===== src/rtl/link_test_ctrl.sv =====
// link_test_ctrl: runs a link test by loading seed/payload, pulsing the datapath reset, then waiting for sync with bounded retries.
// Build option: define LINK_TEST_CTRL_SEED_ADVANCE_EN to step the receiver m-sequence seed on every retry.
module link_test_ctrl #(
    parameter int TIMEOUT_CYCLES = 7936,
    parameter int MAX_RETRY      = 3,
    parameter int DATA_LEN       = 15
) (
    input  logic                clk,
    input  logic                reset,
    input  logic                start,
    input  logic [4:0]          seed_in,
    input  logic [DATA_LEN-1:0] data_in,
    input  logic                sync_flag,
    input  logic                end_flag,
    output logic                link_rst,
    output logic [4:0]          tx_m_state,
    output logic [4:0]          rx_m_state,
    output logic [DATA_LEN-1:0] test_data,
    output logic                busy,
    output logic                done,
    output logic                pass,
    output logic                fail,
    output logic [1:0]          attempts
);
    localparam int TIMER_W = $clog2(TIMEOUT_CYCLES);
    // RUN exits as the timer reaches TIMEOUT_CYCLES-1; the RETRY cycle completes the attempt budget.
    localparam logic [TIMER_W-1:0] TIMER_LAST = TIMER_W'(TIMEOUT_CYCLES - 2);
    localparam logic [1:0]         MAX_ATT    = 2'(MAX_RETRY);

    typedef enum logic [2:0] {IDLE, LOAD, DP_RST, RUN, RETRY, DONE} state_t;

    state_t              r_state;
    state_t              w_next;
    logic [TIMER_W-1:0]  r_timer;
    logic                r_rstCnt;
    logic                r_rstHold;
    logic                r_pass;
    logic                r_fail;
    logic [1:0]          r_attempts;
    logic [4:0]          r_txState;
    logic [4:0]          r_rxState;
    logic [DATA_LEN-1:0] r_testData;
    logic [4:0]          w_seed;
    logic [4:0]          w_rxRetry;
    logic                w_runEnd;
    logic                w_canRetry;

    assign w_seed     = (seed_in == 5'd0) ? 5'b00001 : seed_in;
    assign w_runEnd   = (r_timer == TIMER_LAST) || end_flag;
    assign w_canRetry = (r_attempts < MAX_ATT);

`ifdef LINK_TEST_CTRL_SEED_ADVANCE_EN
    // x^5+x^2+1 Fibonacci step so the receiver searches a new phase
    assign w_rxRetry = {r_rxState[3:0], r_rxState[4] ^ r_rxState[1]};
`else
    assign w_rxRetry = r_rxState;
`endif

    always_ff @(posedge clk or posedge reset) begin
        if (reset) begin
            r_state <= IDLE;
        end else begin
            r_state <= w_next;
        end
    end

    always_comb begin
        w_next = r_state;
        case (r_state)
            IDLE:    if (start) w_next = LOAD;
            LOAD:    w_next = DP_RST;
            DP_RST:  if (r_rstCnt) w_next = RUN;
            RUN: begin
                if (sync_flag) begin
                    w_next = DONE;
                end else if (w_runEnd) begin
                    w_next = RETRY;
                end
            end
            RETRY:   w_next = w_canRetry ? DP_RST : DONE;
            DONE:    w_next = IDLE;
            default: w_next = IDLE;
        endcase
    end

    // r_rstHold keeps link_rst high through reset until the first clock edge after release
    always_comb begin
        link_rst   = r_rstHold || (r_state == DP_RST);
        busy       = (r_state != IDLE);
        done       = (r_state == DONE);
        pass       = r_pass;
        fail       = r_fail;
        attempts   = r_attempts;
        tx_m_state = r_txState;
        rx_m_state = r_rxState;
        test_data  = r_testData;
    end

    always_ff @(posedge clk or posedge reset) begin
        if (reset) begin
            r_timer    <= '0;
            r_rstCnt   <= 1'b0;
            r_rstHold  <= 1'b1;
            r_pass     <= 1'b0;
            r_fail     <= 1'b0;
            r_attempts <= 2'd0;
            r_txState  <= 5'b00001;
            r_rxState  <= 5'b00001;
            r_testData <= '0;
        end else begin
            r_rstHold <= 1'b0;
            case (r_state)
                IDLE: begin
                    if (start) begin
                        r_pass     <= 1'b0;
                        r_fail     <= 1'b0;
                        r_attempts <= 2'd0;
                    end
                end
                LOAD: begin
                    r_txState  <= w_seed;
                    r_rxState  <= w_seed;
                    r_testData <= data_in;
                    r_attempts <= r_attempts + 2'd1;
                    r_rstCnt   <= 1'b0;
                    r_timer    <= '0;
                end
                DP_RST: begin
                    r_rstCnt <= 1'b1;
                    r_timer  <= '0;
                end
                RUN: begin
                    r_timer <= r_timer + 1'b1;
                    if (sync_flag) begin
                        r_pass <= 1'b1;
                    end
                end
                RETRY: begin
                    if (w_canRetry) begin
                        r_attempts <= r_attempts + 2'd1;
                        r_rstCnt   <= 1'b0;
                        r_rxState  <= w_rxRetry;
                    end else begin
                        r_fail <= 1'b1;
                    end
                end
                default: ;
            endcase
        end
    end
endmodule


===== config.mk =====
export PLATFORM = ihp-sg13g2
export DESIGN_NAME = link_test_ctrl
export DESIGN_NICKNAME = d
export VERILOG_FILES = /design/src/rtl/link_test_ctrl.sv
export SDC_FILE = /design/constraint.sdc
export NUM_CORES = 1
export LEC_CHECK = 0
export BUFFER_PORTS_ARGS = -buffer_cell sg13g2_buf_2
export CAP_MARGIN = 0
export CORE_UTILIZATION = 48
export CTS_CLUSTER_DIAMETER = 30
export DETAILED_ROUTE_END_ITERATION = 8
export PLACE_DENSITY = 0.77
export SLEW_MARGIN = 10
export SYNTH_ARGS = -nofsm -noshare
export SYNTH_HDL_FRONTEND = slang
export SYNTH_SLANG_ARGS = --single-unit

===== constraint.sdc =====
create_clock -name clk -period 1.01 [get_ports clk]
set_input_delay 0.0505 -clock clk [delete_from_list [all_inputs] [get_ports clk]]
set_output_delay 0.0505 -clock clk [all_outputs]
set_load 0.03 [all_outputs]

==> results.md, run 1 <==
Status:
- The run finished with clean final reports.

CTS:
- The post-CTS clock slew at the launch and capture registers of the worst setup and hold paths is around 50 ps.
- The TritonCTS clock tree is done.
- TritonCTS created 9 clock buffers.
- The count of H-tree levels built during CTS is 3.
- The master cell of the clock root buffer is sg13g2_buf_4.
- The number of clock sinks is between 40 and 50.
- The maximum buffer depth of the clock tree is 2.
- The clock network latency to the later pin of the worst-skew pair is 230 ps.

Detailed routing:
- After the first detailed-routing iteration, the DRC count stood at approximately 140.
- After detailed routing, the total wire length is about 7600 µm.
- The routed layout has around 1900 vias.
- After detailed routing, the average wire length per cell comes to approximately 24 µm.
- Dividing the detail-routed via count by the number of cells gives roughly 6.
- The first detailed-routing pass took 4 iterations.
- After detailed routing, the number of remaining DRC violations is 0.
- The remaining antenna violation count after routing is 0.

Power and ir drop:
- The part of the power in the clock network is 0.106.
- Power spread over the standard cell area amounts to around 1400 nW/µm².
- The combinational group share of total power is 0.407.
- The power share of the sequential group is 0.487.
- The internal power consumption is between 4 and 5 mW.
- Of the total power, the share spent switching nets is 0.327.
- Across the VDD grid, the largest voltage drop is ~0.010 V.
- The static leakage power is roughly 210 nW.
- The final total power is just under 7 mW.
- In this run the power spent charging and discharging nets is 2.24 mW.

Setup path:
- For this design, the slowest cell found on the critical path is sg13g2_dfrbpq_2.
- The number of buffers and inverters on the critical path is 0.
- The worst stage delay on the critical path is between 200 and 250 ps.
- Following the worst setup path forward leads to its endpoint at r_timer[12].
- The endpoint required time on the critical path is 1120 ps.
- The start point of the critical path is r_timer[0].
- The endpoint arrival time on the critical path is roughly 1100 ps.
- The startpoint-to-endpoint class of the critical path is reg -> reg.
- The slack of the worst reg-to-reg path is about 3.7 ps.
- The critical path crosses 4 cells after its start point.
- The startpoint identified for the worst register-to-register timing path is r_timer[0].
- The worst reg2reg path endpoint is r_timer[12].
- The critical path goes through and4_2, nand4_1, nor2_1, mux2_1.
- The startpoint type of the worst setup path is a register.
- The kind of end point of the critical path is a register.
- Broken down by cell family, the worst path's largest delay share belongs to simple AND/OR/NAND/NOR gates.
- The number of cells traversed by the worst register-to-register path is 4.
- The peak fanout along the critical path is 4.

Global routing:
- Entering global routing, the biggest net connects 9 pins.
- The global-route track usage on Metal2 is 0.159.
- Across every metal layer, demand over resource in global routing totals 0.0669.
- The number of global-route vias before repair came to between 1500 and 2000.
- The highest-utilization routing layer at the global route stage is Metal2.
- The Metal3 usage in global routing is 0.114.
- The total global routing overflow is 0.
- For this run, global-route usage on Metal4 was measured as 0.
- The first global-routing pass estimated around 12000 µm of wire.
- The initial antenna violation count is 0.

Synthesis:
- The number of warnings issued by yosys is 1.
- The post-synthesis sequential element count is 42.
- A synthesized cell averages around 18 µm².
- For this run, the leading register cell type out of synthesis is sg13g2_dfrbpq_1.
- The compound-gate portion of the synthesized area is 0.109.
- Measured against the total synthesized area, the mux share comes to 0.119.
- By area the synthesized netlist is led by sg13g2_dfrbpq_1 (54%), sg13g2_mux2_1 (11%), sg13g2_o21ai_1 (4.7%).
- The largest total area in the synthesized netlist belongs to sg13g2_dfrbpq_1.
- Of the post-synthesis cell area, the dominant cell type holds 0.537.
- The share of the Yosys chip area taken by registers is 0.537.
- The post-synthesis instance total is roughly 220.
- In this run the cell area of the synthesized design comes to around 3800 µm².
- The dominant combinational cell family by area after synthesis is simple AND/OR/NAND/NOR gates.
- The post-synth net total is ~240.
- The area share of and/or/nand/nor cells after synthesis is 0.185.
- The post-synthesis share of cell area spent on xor and xnor gates is 0.00379.
- The count of different cell masters after synthesis is 28.

Die:
- The overall die height is about 120 µm.
- The number of top-level pins is 57.
- The core region is just under 8000 µm².
- The design received a total of 0 well taps at floorplan.
- In this run the horizontal extent of the chip is 124 µm.
- The number of placement rows is 23.
- The starting density of the core is 0.496.
- The floorplan step defined a die boundary enclosing between 15000 and 20000 µm².

Timing:
- The accumulated negative setup slack is 0 ps.
- Setup violations remaining at the end of the flow were counted as 0.
- The final hold violation count was 0.
- Across the routed clock network, the largest skew measured is 4.35 ps.
- Hold is met by between 15 and 20 ps.
- Setup repair after global routing could not meet its margin everywhere.
- The final max-slew violation count is 0.
- The timing-limited maximum frequency is slightly below 1000 MHz.
- The fraction of the cycle the final worst path needs is 0.996.
- The max-fanout violation count is 0.
- The minimum period implied by the final worst setup slack is 1010 ps.
- At the pin with the least slew margin, the transition time is around 240 ps.
- The headroom to the max-slew limit is 0.904.

Final layout:
- The number of fill cells in the layout is ~370.
- The final antenna diode count is 0.
- The final net count is between 300 and 400.
- Of the cells placed in the final design, the portion with a size suffix greater than 1 is 0.300.
- The end-of-flow core utilization is 0.634.
- Compared with the post-synthesis result, the final layout area differs by 27.8%.

Worst hold path:
- The worst hold path belongs to the class in -> reg.

Flow run:
- The number of max-capacitance violations reported is 0.

Placement:
- The count of buffers from port buffering is 56.
- The congestion estimate from routability-driven global placement came to 0.520.
- The half-perimeter wire length after placement is 5640 µm.
==> sequential cells by signal (all words and copies together) (netlist names) <==
name,flops
fail,1
r_rstCnt,1
test_data,15
r_rstHold,1
rx_m_state,5
attempts,2
r_state,3
pass,1
r_timer,13
==> synthesized netlist by cell type (6+ instances only) <==
library cell / instances
sg13g2_and2_1: 10
sg13g2_o21ai_1: 20
sg13g2_nor2b_1: 6
sg13g2_dfrbpq_1: 42
sg13g2_a21oi_1: 14
sg13g2_nand2_1: 23
sg13g2_inv_1: 12
sg13g2_nor2_1: 15
sg13g2_buf_1: 8
sg13g2_mux2_1: 24
==> logic make-up (layout without fill, tap and decap cells) <==
family / count (synthesis) / count (layout)
AND/OR/NAND/NOR: 80 / 80
AO/OA/AOI/OAI: 43 / 43
flip-flops: 42 / 42
multiplexers: 25 / 25
buffers and inverters: 25 / 128
other: 1 / 1
XOR/XNOR: 1 / 1
==> worst min-delay path by stage <==
stage,startpoint,endpoint,slack [ps],cells after the start
after floorplan,sync_flag,pass,180,2
after global placement,data_in[13],test_data[13],240,2
after detailed placement,data_in[0],test_data[0],240,2
after CTS,data_in[14],test_data[14],5,2
after global routing,data_in[9],test_data[9],3,2
final,data_in[9],test_data[9],20,2
==> what timing repair did <==
| action | in CTS | in global routing |
|---|---|---|
| gates resized for setup | 3 | 16 |
| hold endpoints to repair | 0 | 6 |
| setup buffers | 1 | 4 |
| pin swaps | 2 | 6 |
| hold buffers | 0 | 6 |
| endpoints found under the setup margin | 3 | 16 |
==> cell type report <==
cell class | count | area [µm²] | share of cell area
multi-input combinational | 149 | 1630 | 0.334
sequential | 42 | 2070 | 0.423
inverter | 12 | 65.3 | 0.0133
clock buffer | 9 | 131 | 0.0267
clock inverter | 6 | 32.7 | 0.00667
timing repair buffer | 101 | 953 | 0.195
tie | 1 | 7.26 | 0.00148
==> through the flow <==
step	setup WS, ps	area, µm²	std cells
floorplan	2.83	3830	217
global placement	27.1	4520	294
detailed placement	8.06	4520	294
CTS	0.738	4700	310
global route	-63.5	4900	320
finish	3.74	4900	320
==> layout by cell type, fill, tap and decap left out, drive strengths merged, types with 4 or more instances in the layout <==
master / instances
a21oi: 14
a22oi: 5
dlygate4sd3: 6
nand3: 5
o21ai: 20
nand4: 4
nor2: 15
nor3: 4
nor2b: 6
mux2: 25
nor4: 4
inv: 18
and2: 10
buf: 104
nand2: 23
dfrbpq: 42
==> per-layer routing <==
layer   routed length (µm)  vias up
Metal1                   -      992
Metal2                3610      887
Metal3                3720       55
Metal4                 310        0
Metal5                   0        -
==> power groups by stage <==
stage               logic [mW]  registers [mW]  clock network, mW
floorplan                 1.38            3.70                  0
global placement          2.60            3.32                  0
detailed placement        2.64            3.35                  0
CTS                       2.70            3.32              0.749
global route              2.99            3.38              0.818
finish                    2.78            3.33              0.728
No activity file was read; power rests on OpenSTA's default activity.
==> inputs of run 2 (changes only) <==
CAP_MARGIN = 20   (was 0)
CORE_UTILIZATION = 50   (was 48)
CTS_BUF_LIST = sg13g2_buf_2   (was unset)
PLACE_DENSITY = 0.8   (was 0.77)
==> run 2 against run 1 <==
Against the previous run: clock power down 17%; first-iteration DRC count down 26%; sequential share of layout area down 2.3 points; design area up 6.0%; clock-buffer cell count up 1; non-clock buffer count up 24; die area down 2.9%; final cell count up 7.8%; flip-flop and latch count unchanged; maximum frequency up 0.26%; combinational power up 7.2%; largest cell class unchanged.
==> results.md, run 2 (synthesis gave the netlist of run 1 again) <==
Placement:
- The final weighted congestion in routability-driven placement was 0.550 (+5.8%).
- The half-perimeter wire length after placement is 5590 µm (-0.91%).
- The count of buffers from port buffering is 56 (unchanged).
- The worst-case setup slack after placement is 21.2 ps (+13.2 ps).

Power and ir drop:
- The power per standard cell area is 1330 nW/µm² (-4.5%).
- The largest voltage drop on the vdd net is 0.00828 V (-18%).
- The final total power came to 6.92 mW (+1.2%).
- The static leakage power is 169 nW (-20%).

Worst hold path:
- In this run the most critical hold path is launched from end_flag.
- The worst hold path belongs to the class in -> reg.
- The worst-case hold path end point is r_state[1].
- The depth of the worst hold-timing path came to 4 (+2).

Timing:
- The timing-limited maximum frequency is 996 MHz (+0.26%).
- The post-route clock skew is 16.6 ps (+12.2 ps).
- The final critical-path setup slack came to 6.36 ps (+2.62 ps).
- The final-layout worst hold slack is 48.8 ps (+28.8 ps).
- The final max-slew violation count came to 0 (unchanged).
- The slew at the pin closest to its max-slew limit was 180 ps (-59.9 ps).
- The fraction of the cycle the final worst path needs is 0.994 (-0.00260).
- Setup repair after global routing could not meet its margin everywhere.
- The max-fanout violation count is 0 (unchanged).
- The minimum period implied by the final worst setup slack is 1000 ps (-2.62 ps).
- The headroom to the max-slew limit is 0.928 (+0.0239).
- The accumulated negative setup slack is 0 ps (unchanged).
- The final hold violation count is 0 (unchanged).
- The final-report setup violation count came to 0 (unchanged).

Die:
- The core outline area was 7220 µm² (-6.4%).
- The number of top-level pins is 57 (unchanged).
- The well-tap cell count is 0 (unchanged).
- The number of placement rows came to 22 (-4.3%).
- The chip width is 123 µm (-1.5%).
- The area of the die is 15000 µm² (-2.9%).
- The starting density of the core is 0.530 (+0.0340).
- The overall die height is 123 µm (-1.5%).

CTS:
- The total CTS buffers is 9 (unchanged).
- The TritonCTS clock tree is done.
- The number of clock sinks is 42 (unchanged).
- The maximum buffer depth of the clock tree came to 2 (unchanged).
- The post-CTS clock slew at the launch and capture registers of the worst setup and hold paths is 70 ps (+20 ps).
- The clock network latency to the later pin of the worst-skew pair is 260 ps (+30 ps).
- The count of H-tree levels built during CTS is 3 (unchanged).
- The tree is rooted in a sg13g2_buf_2.

Final layout:
- The end-of-flow core utilization was 0.718 (+0.0839).
- The final antenna diode count is 0 (unchanged).
- The fraction of layout cells with a size suffix above 1 is 0.287 (-0.0130).
- The flip-flop count of the largest register, all copies and words added is 15 (unchanged).
- Leaving out fill and tap cells, the most frequent cell in the layout is sg13g2_buf_2.
- Leaving out fill and tap cells, the most frequent cells in the layout are sg13g2_buf_2 (77), sg13g2_dfrbpq_1 (33), sg13g2_buf_1 (31), sg13g2_mux2_1 (24), sg13g2_nand2_1 (23).
- The post-synthesis to final-layout area growth is 35.4%.
- The final net count is 365 (+7.0%).

Detailed routing:
- The DRC marker count from the first detailed-route iteration is 105 (-26%).
- The via total after detailed routing is 2006 (+3.7%).
- The remaining antenna violation count after routing is 0 (unchanged).
- The detail-routed net length per standard cell is 24.7 µm (+3.4%).
- The total wire length is 8510 µm (+11%).
- The mean number of vias per cell is 5.81 (-3.8%).
- The detailed-routing iteration count for the pre-antenna-repair pass is 4 (unchanged).
- The post-route DRC violation count is 0 (unchanged).

Setup path:
- The slack of the worst reg-to-reg path is 6 ps (about the same).
- The startpoint-to-endpoint class of the critical path is reg -> reg.
- The worst reg2reg path endpoint is r_state[0].
- The worst stage delay on the critical path was 230 ps (+20 ps).
- STA classifies the critical path startpoint as a register.
- The number of cells traversed by the worst register-to-register path is 5 (+1).
- The endpoint arrival time on the critical path came to 1130 ps (about the same).
- Walking the worst path, the cells encountered are buf_2, nand3b_1, nor3_1, o21ai_1, a22oi_1.
- The slowest stage of the critical path belongs to the cell sg13g2_dfrbpq_2.
- The endpoint required time on the critical path came to 1130 ps (about the same).
- The startpoint identified for the worst register-to-register timing path is r_state[2].
- The kind of end point of the critical path is a register.
- The peak fanout along the critical path is 4 (unchanged).

Global routing:
- The overall track demand over capacity in global routing was 0.0761 (+0.00922).
- The maximum number of pins on one net before global-route repair is 9 (unchanged).
- The initial antenna violation count is 0 (unchanged).
- The first-pass GRT wire length was 12900 µm (+11%).
- The total global routing overflow was 0 (unchanged).
- The number of global-route vias before repair is 1996 (+5.7%).

Flow run:
- The number of max-capacitance violations reported came to 0 (unchanged).

Status:
- The run finished with clean final reports.
==> run 2: cell count changes in the layout (fill, tap and decap cells not counted), sizes merged <==
cell / previous run / this run
dlygate4sd3: 6 / 21
buf: 104 / 114
==> run 2: critical path, delay by kind of cell (launching register included) <==
family | cells | cell delay (ps)
simple gates | 2 | 300
flops | 1 | 230
buf+inv | 1 | 90
compound gates | 2 | 250
==> run 2: report_power, final <==
part	switching [mW]	internal [mW]
clock network	0.389	0.213
registers	0.277	3.06
logic	1.65	1.33
==> run 2: layout make-up <==
type	count	area [µm²]
Clock buffer	10	90.7
Clock inverter	6	32.7
Fill cell	312	2040
Inverter	12	65.3
Multi-Input combinational cell	149	1610
Sequential cell	42	2070
Tie cell	1	7.26
Timing Repair Buffer	125	1310
==> run 2: worst max path at each step <==
stage	to	start	depth (start not counted)
2_1_floorplan	r_timer[8]	r_timer[1]	4
3_3_place_gp	r_state[0]	r_state[1]	4
3_5_place_dp	r_timer[8]	r_timer[1]	4
4_1_cts	r_state[0]	r_state[2]	5
5_1_grt	r_timer[11]	r_timer[1]	4
6_report	r_state[0]	r_state[2]	5
==> run 2: what timing repair did <==
action | CTS | global route
hold endpoints to repair | 20 | 1
resized for setup | 7 | 15
endpoints found under the setup margin | 6 | 27
setup buffers | 3 | 8
pin swaps | 0 | 6
hold buffers | 20 | 1
cloned | 0 | 0
==> run 2: through the flow <==
stage / area [µm²] / std cells
2_1_floorplan: 3830 / 217
5_1_grt: 5190 / 345
3_3_place_gp: 4550 / 297
3_5_place_dp: 4550 / 297
6_report: 5190 / 345
4_1_cts: 5040 / 336
==> run 2: per-layer routing <==
layer	global-route usage	routed length (µm)	up-vias
Metal5	0	0	-
Metal2	0.181	4270	928
Metal4	0	258	0
Metal3	0.130	3990	43
Metal1	-	-	1035
==> inputs of run 3 (changes only) <==
CORE_UTILIZATION = 55   (was 50)
PLACE_DENSITY = 0.83   (was 0.8)
clock period = 1 ns   (was 1.01 ns; I/O delays follow)
==> run 3 against run 2 <==
Against the previous run: final cell count is 1.2% lower; sequential share of layout area is 0.13 points lower; sequential power is 1% higher; maximum frequency is 0.66% higher; die area is 6.5% lower; clock skew is 3.9 ps lower; combinational power is 5% higher; utilization is 7.1 points higher; power is 2.8% higher; critical path type unchanged; highest routed layer unchanged.
==> results.md, run 3 (synthesis gave the netlist of run 1 again) <==
Status:
- The flow ran to the end, and the final reports show no timing, DRC or antenna violations.

Power and ir drop:
- The power per standard cell area came to 1370 nW/µm² (+2.5%).
- The largest voltage drop on the vdd net is 0.0119 V (+44%).
- The static leakage power is 133 nW (-22%).

Detailed routing:
- The remaining antenna violation count after routing is 0 (unchanged).
- The detailed-routing iteration count for the pre-antenna-repair pass was 4 (unchanged).
- The DRC marker count from the first detailed-route iteration is 119 (+13%).
- The mean number of vias per cell is 5.92 (+1.8%).
- The post-route DRC violation count was 0 (unchanged).
- The detail-routed net length per standard cell was 26.0 µm (+5.5%).
- The total wire length is 8870 µm (+4.3%).
- The via total after detailed routing came to 2018 (+0.60%).

Timing:
- The post-route clock skew is 12.6 ps (-3.94 ps).
- The timing-limited maximum frequency is 1000 MHz (+0.66%).
- The final max-slew violation count is 0 (unchanged).
- The minimum period implied by the final worst setup slack came to 997 ps (-6.57 ps).
- The max-fanout violation count is 0 (unchanged).
- The final hold violation count came to 0 (unchanged).
- Setup repair after global routing could not meet its margin everywhere.
- The final-report setup violation count is 0 (unchanged).
- The headroom to the max-slew limit is 0.914 (-0.0139).
- The fraction of the cycle the final worst path needs is 0.997 (+0.00337).
- The slew at the pin closest to its max-slew limit was 215 ps (+34.8 ps).

Global routing:
- The initial antenna violation count is 0 (unchanged).
- The overall track demand over capacity in global routing is 0.0898 (+0.0137).
- The number of global-route vias before repair was 1978 (-0.90%).
- Metal2 is the most crowded layer.
- The total global routing overflow is 0 (unchanged).
- The global-route track usage on Metal2 was 0.240 (+0.0596).
- The global routing Metal4 resource utilization is 0 (unchanged).
- The first-pass GRT wire length is 13800 µm (+7.0%).
- The maximum number of pins on one net before global-route repair came to 9 (unchanged).
- The Metal3 usage in global routing is 0.132 (+0.00271).

Final layout:
- The number of fill cells in the layout is 245 (-21%).
- The fraction of layout cells with a size suffix above 1 is 0.284 (-0.00250).
- In the layout the commonest cells are sg13g2_buf_2 (71), sg13g2_dfrbpq_1 (33), sg13g2_buf_1 (29), sg13g2_mux2_1 (24), sg13g2_nand2_1 (23).
- The number of non-filler instances in the completed layout was 341 (-1.2%).
- The flip-flop count of the largest register, all copies and words added is 15 (unchanged).
- Leaving out fill and tap cells, the most frequent cell in the layout is sg13g2_buf_2.
- The end-of-flow core utilization came to 0.789 (+0.0714).
- The final antenna diode count is 0 (unchanged).
- The post-synthesis to final-layout area growth is 35.9%.
- The final net count is 361 (-1.1%).

Die:
- The starting density of the core is 0.581 (+0.0509).
- The number of placement rows was 21 (-4.5%).
- The well-tap cell count is 0 (unchanged).
- The overall die height was 118 µm (-3.3%).
- The number of top-level pins is 57 (unchanged).
- The core outline area is 6590 µm² (-8.8%).
- The area of the die is 14000 µm² (-6.5%).
- The chip width is 118 µm (-3.3%).

Worst hold path:
- The path with the worst hold slack has its endpoint at r_state[1].
- The path class of the lowest-slack min-delay path is in -> reg.
- The depth of the worst hold-timing path is 4 (unchanged).
- The worst hold path begins at end_flag.

CTS:
- The post-CTS clock slew at the launch and capture registers of the worst setup and hold paths is 80 ps (about the same).
- The count of H-tree levels built during CTS is 3 (unchanged).
- The maximum buffer depth of the clock tree was 2 (unchanged).
- CTS placed an instance of sg13g2_buf_2 at the clock tree root.
- The number of clock sinks was 42 (unchanged).
- The TritonCTS clock tree is done.
- The clock network latency to the later pin of the worst-skew pair was 260 ps (about the same).
- The total CTS buffers is 9 (unchanged).

Setup path:
- The critical path's slowest cell is sg13g2_dfrbpq_2.
- The signal on the critical path passes through buf_1, nor2b_1, nand4_1, o21ai_1, and2_1.
- The count of buffering cells on the critical path with inverters included was 1 (unchanged).
- The startpoint-to-endpoint class of the critical path is reg -> reg.
- The peak fanout along the critical path is 6 (+2).
- In this run the critical register-to-register path is captured at r_state[2].
- Among cell families on the critical path, the largest total delay comes from simple AND/OR/NAND/NOR gates.
- The endpoint required time on the critical path is 1140 ps (about the same).
- The endpoint arrival time on the critical path came to 1130 ps (about the same).
- The slack of the worst reg-to-reg path is 3 ps (about the same).
- The number of cells traversed by the worst register-to-register path is 5 (unchanged).
- The startpoint type of the worst setup path is a register.
- The kind of end point of the critical path is a register.
- The worst stage delay on the critical path is 210 ps (-20 ps).
- In this run the critical register-to-register path is launched from r_timer[0].

Placement:
- The count of buffers from port buffering is 56 (unchanged).
- The number of placed cells counting well taps is 295 (-0.67%).
- The final weighted congestion in routability-driven placement was 0.461 (-16%).
- The half-perimeter wire length after placement is 5470 µm (-2.2%).

Flow run:
- The number of max-capacitance violations reported is 0 (unchanged).
## run 3: cell types whose count changed in the layout (fill, tap and decap cells not counted)
cell / change
sg13g2_buf_8: +3
sg13g2_buf_2: -6
sg13g2_buf_1: -2
sg13g2_buf_4: +1
## run 3: metrics by stage
step	setup slack [ps]	power [mW]	area (µm²)	hold slack, ps	TNS, ps
final	2.93	7.12	5200	39.9	0
after detailed placement	-0.340	6.16	4580	241	-0.340
after CTS	2.85	6.89	5100	26.1	0
after global placement	32.1	6.12	4580	238	0
after floorplan	9.88	5.14	3830	175	0
after global routing	-56.2	7.45	5200	33.3	-210
## run 3: report_power, final
part           switching (mW)  total, mW  internal (mW)
combinational            1.72       3.13           1.41
sequential              0.287       3.38           3.09
clock                   0.388      0.603          0.215
## run 3: per-layer routing
layer / routed length [µm] / up-vias / part of all wire
Metal4: 463 / 0 / 0.052
Metal2: 4380 / 927 / 0.49
Metal1: - / 1023 / -
Metal5: 0 / - / 0
Metal3: 4030 / 68 / 0.45
## run 3: how the worst max path moves through the flow
| stage | to | cells past startpoint | start | slack (ps) |
|---|---|---|---|---|
| global placement | r_timer[8] | 4 | r_timer[1] | 30 |
| detailed placement | r_timer[12] | 4 | r_timer[1] | -0.3 |
| floorplan | attempts[0] | 1 | reset | 10 |
| global route | r_timer[11] | 4 | r_timer[3] | -60 |
| CTS | busy | 5 | r_state[1] | 3 |
| finish | r_state[2] | 5 | r_timer[0] | 3 |
## run 3: worst reg2reg max path, stage by stage, from the launching register on
cell	delay, ps
sg13g2_dfrbpq_2	210
sg13g2_buf_1	120
sg13g2_nor2b_1	110
sg13g2_nand4_1	130
sg13g2_o21ai_1	180
sg13g2_and2_1	130
## run 3: final cells by class
type                            instances  area (µm²)  share of cell area
Sequential cell                        42        2070               0.399
Multi-Input combinational cell        149        1610               0.309
Timing Repair Buffer                  121        1320               0.255
Clock buffer                           10        90.7              0.0174
Inverter                               12        65.3              0.0126
Clock inverter                          6        32.7             0.00628
Tie cell                                1        7.26             0.00139
## run 3: repair_timing
item,4_1_cts,5_1_grt
hold endpoints to repair,21,0
gates resized for setup,8,16
gates cloned,0,0
endpoints found under the setup margin,6,15
pin swaps,0,5
hold buffers,21,0
setup buffers,4,6
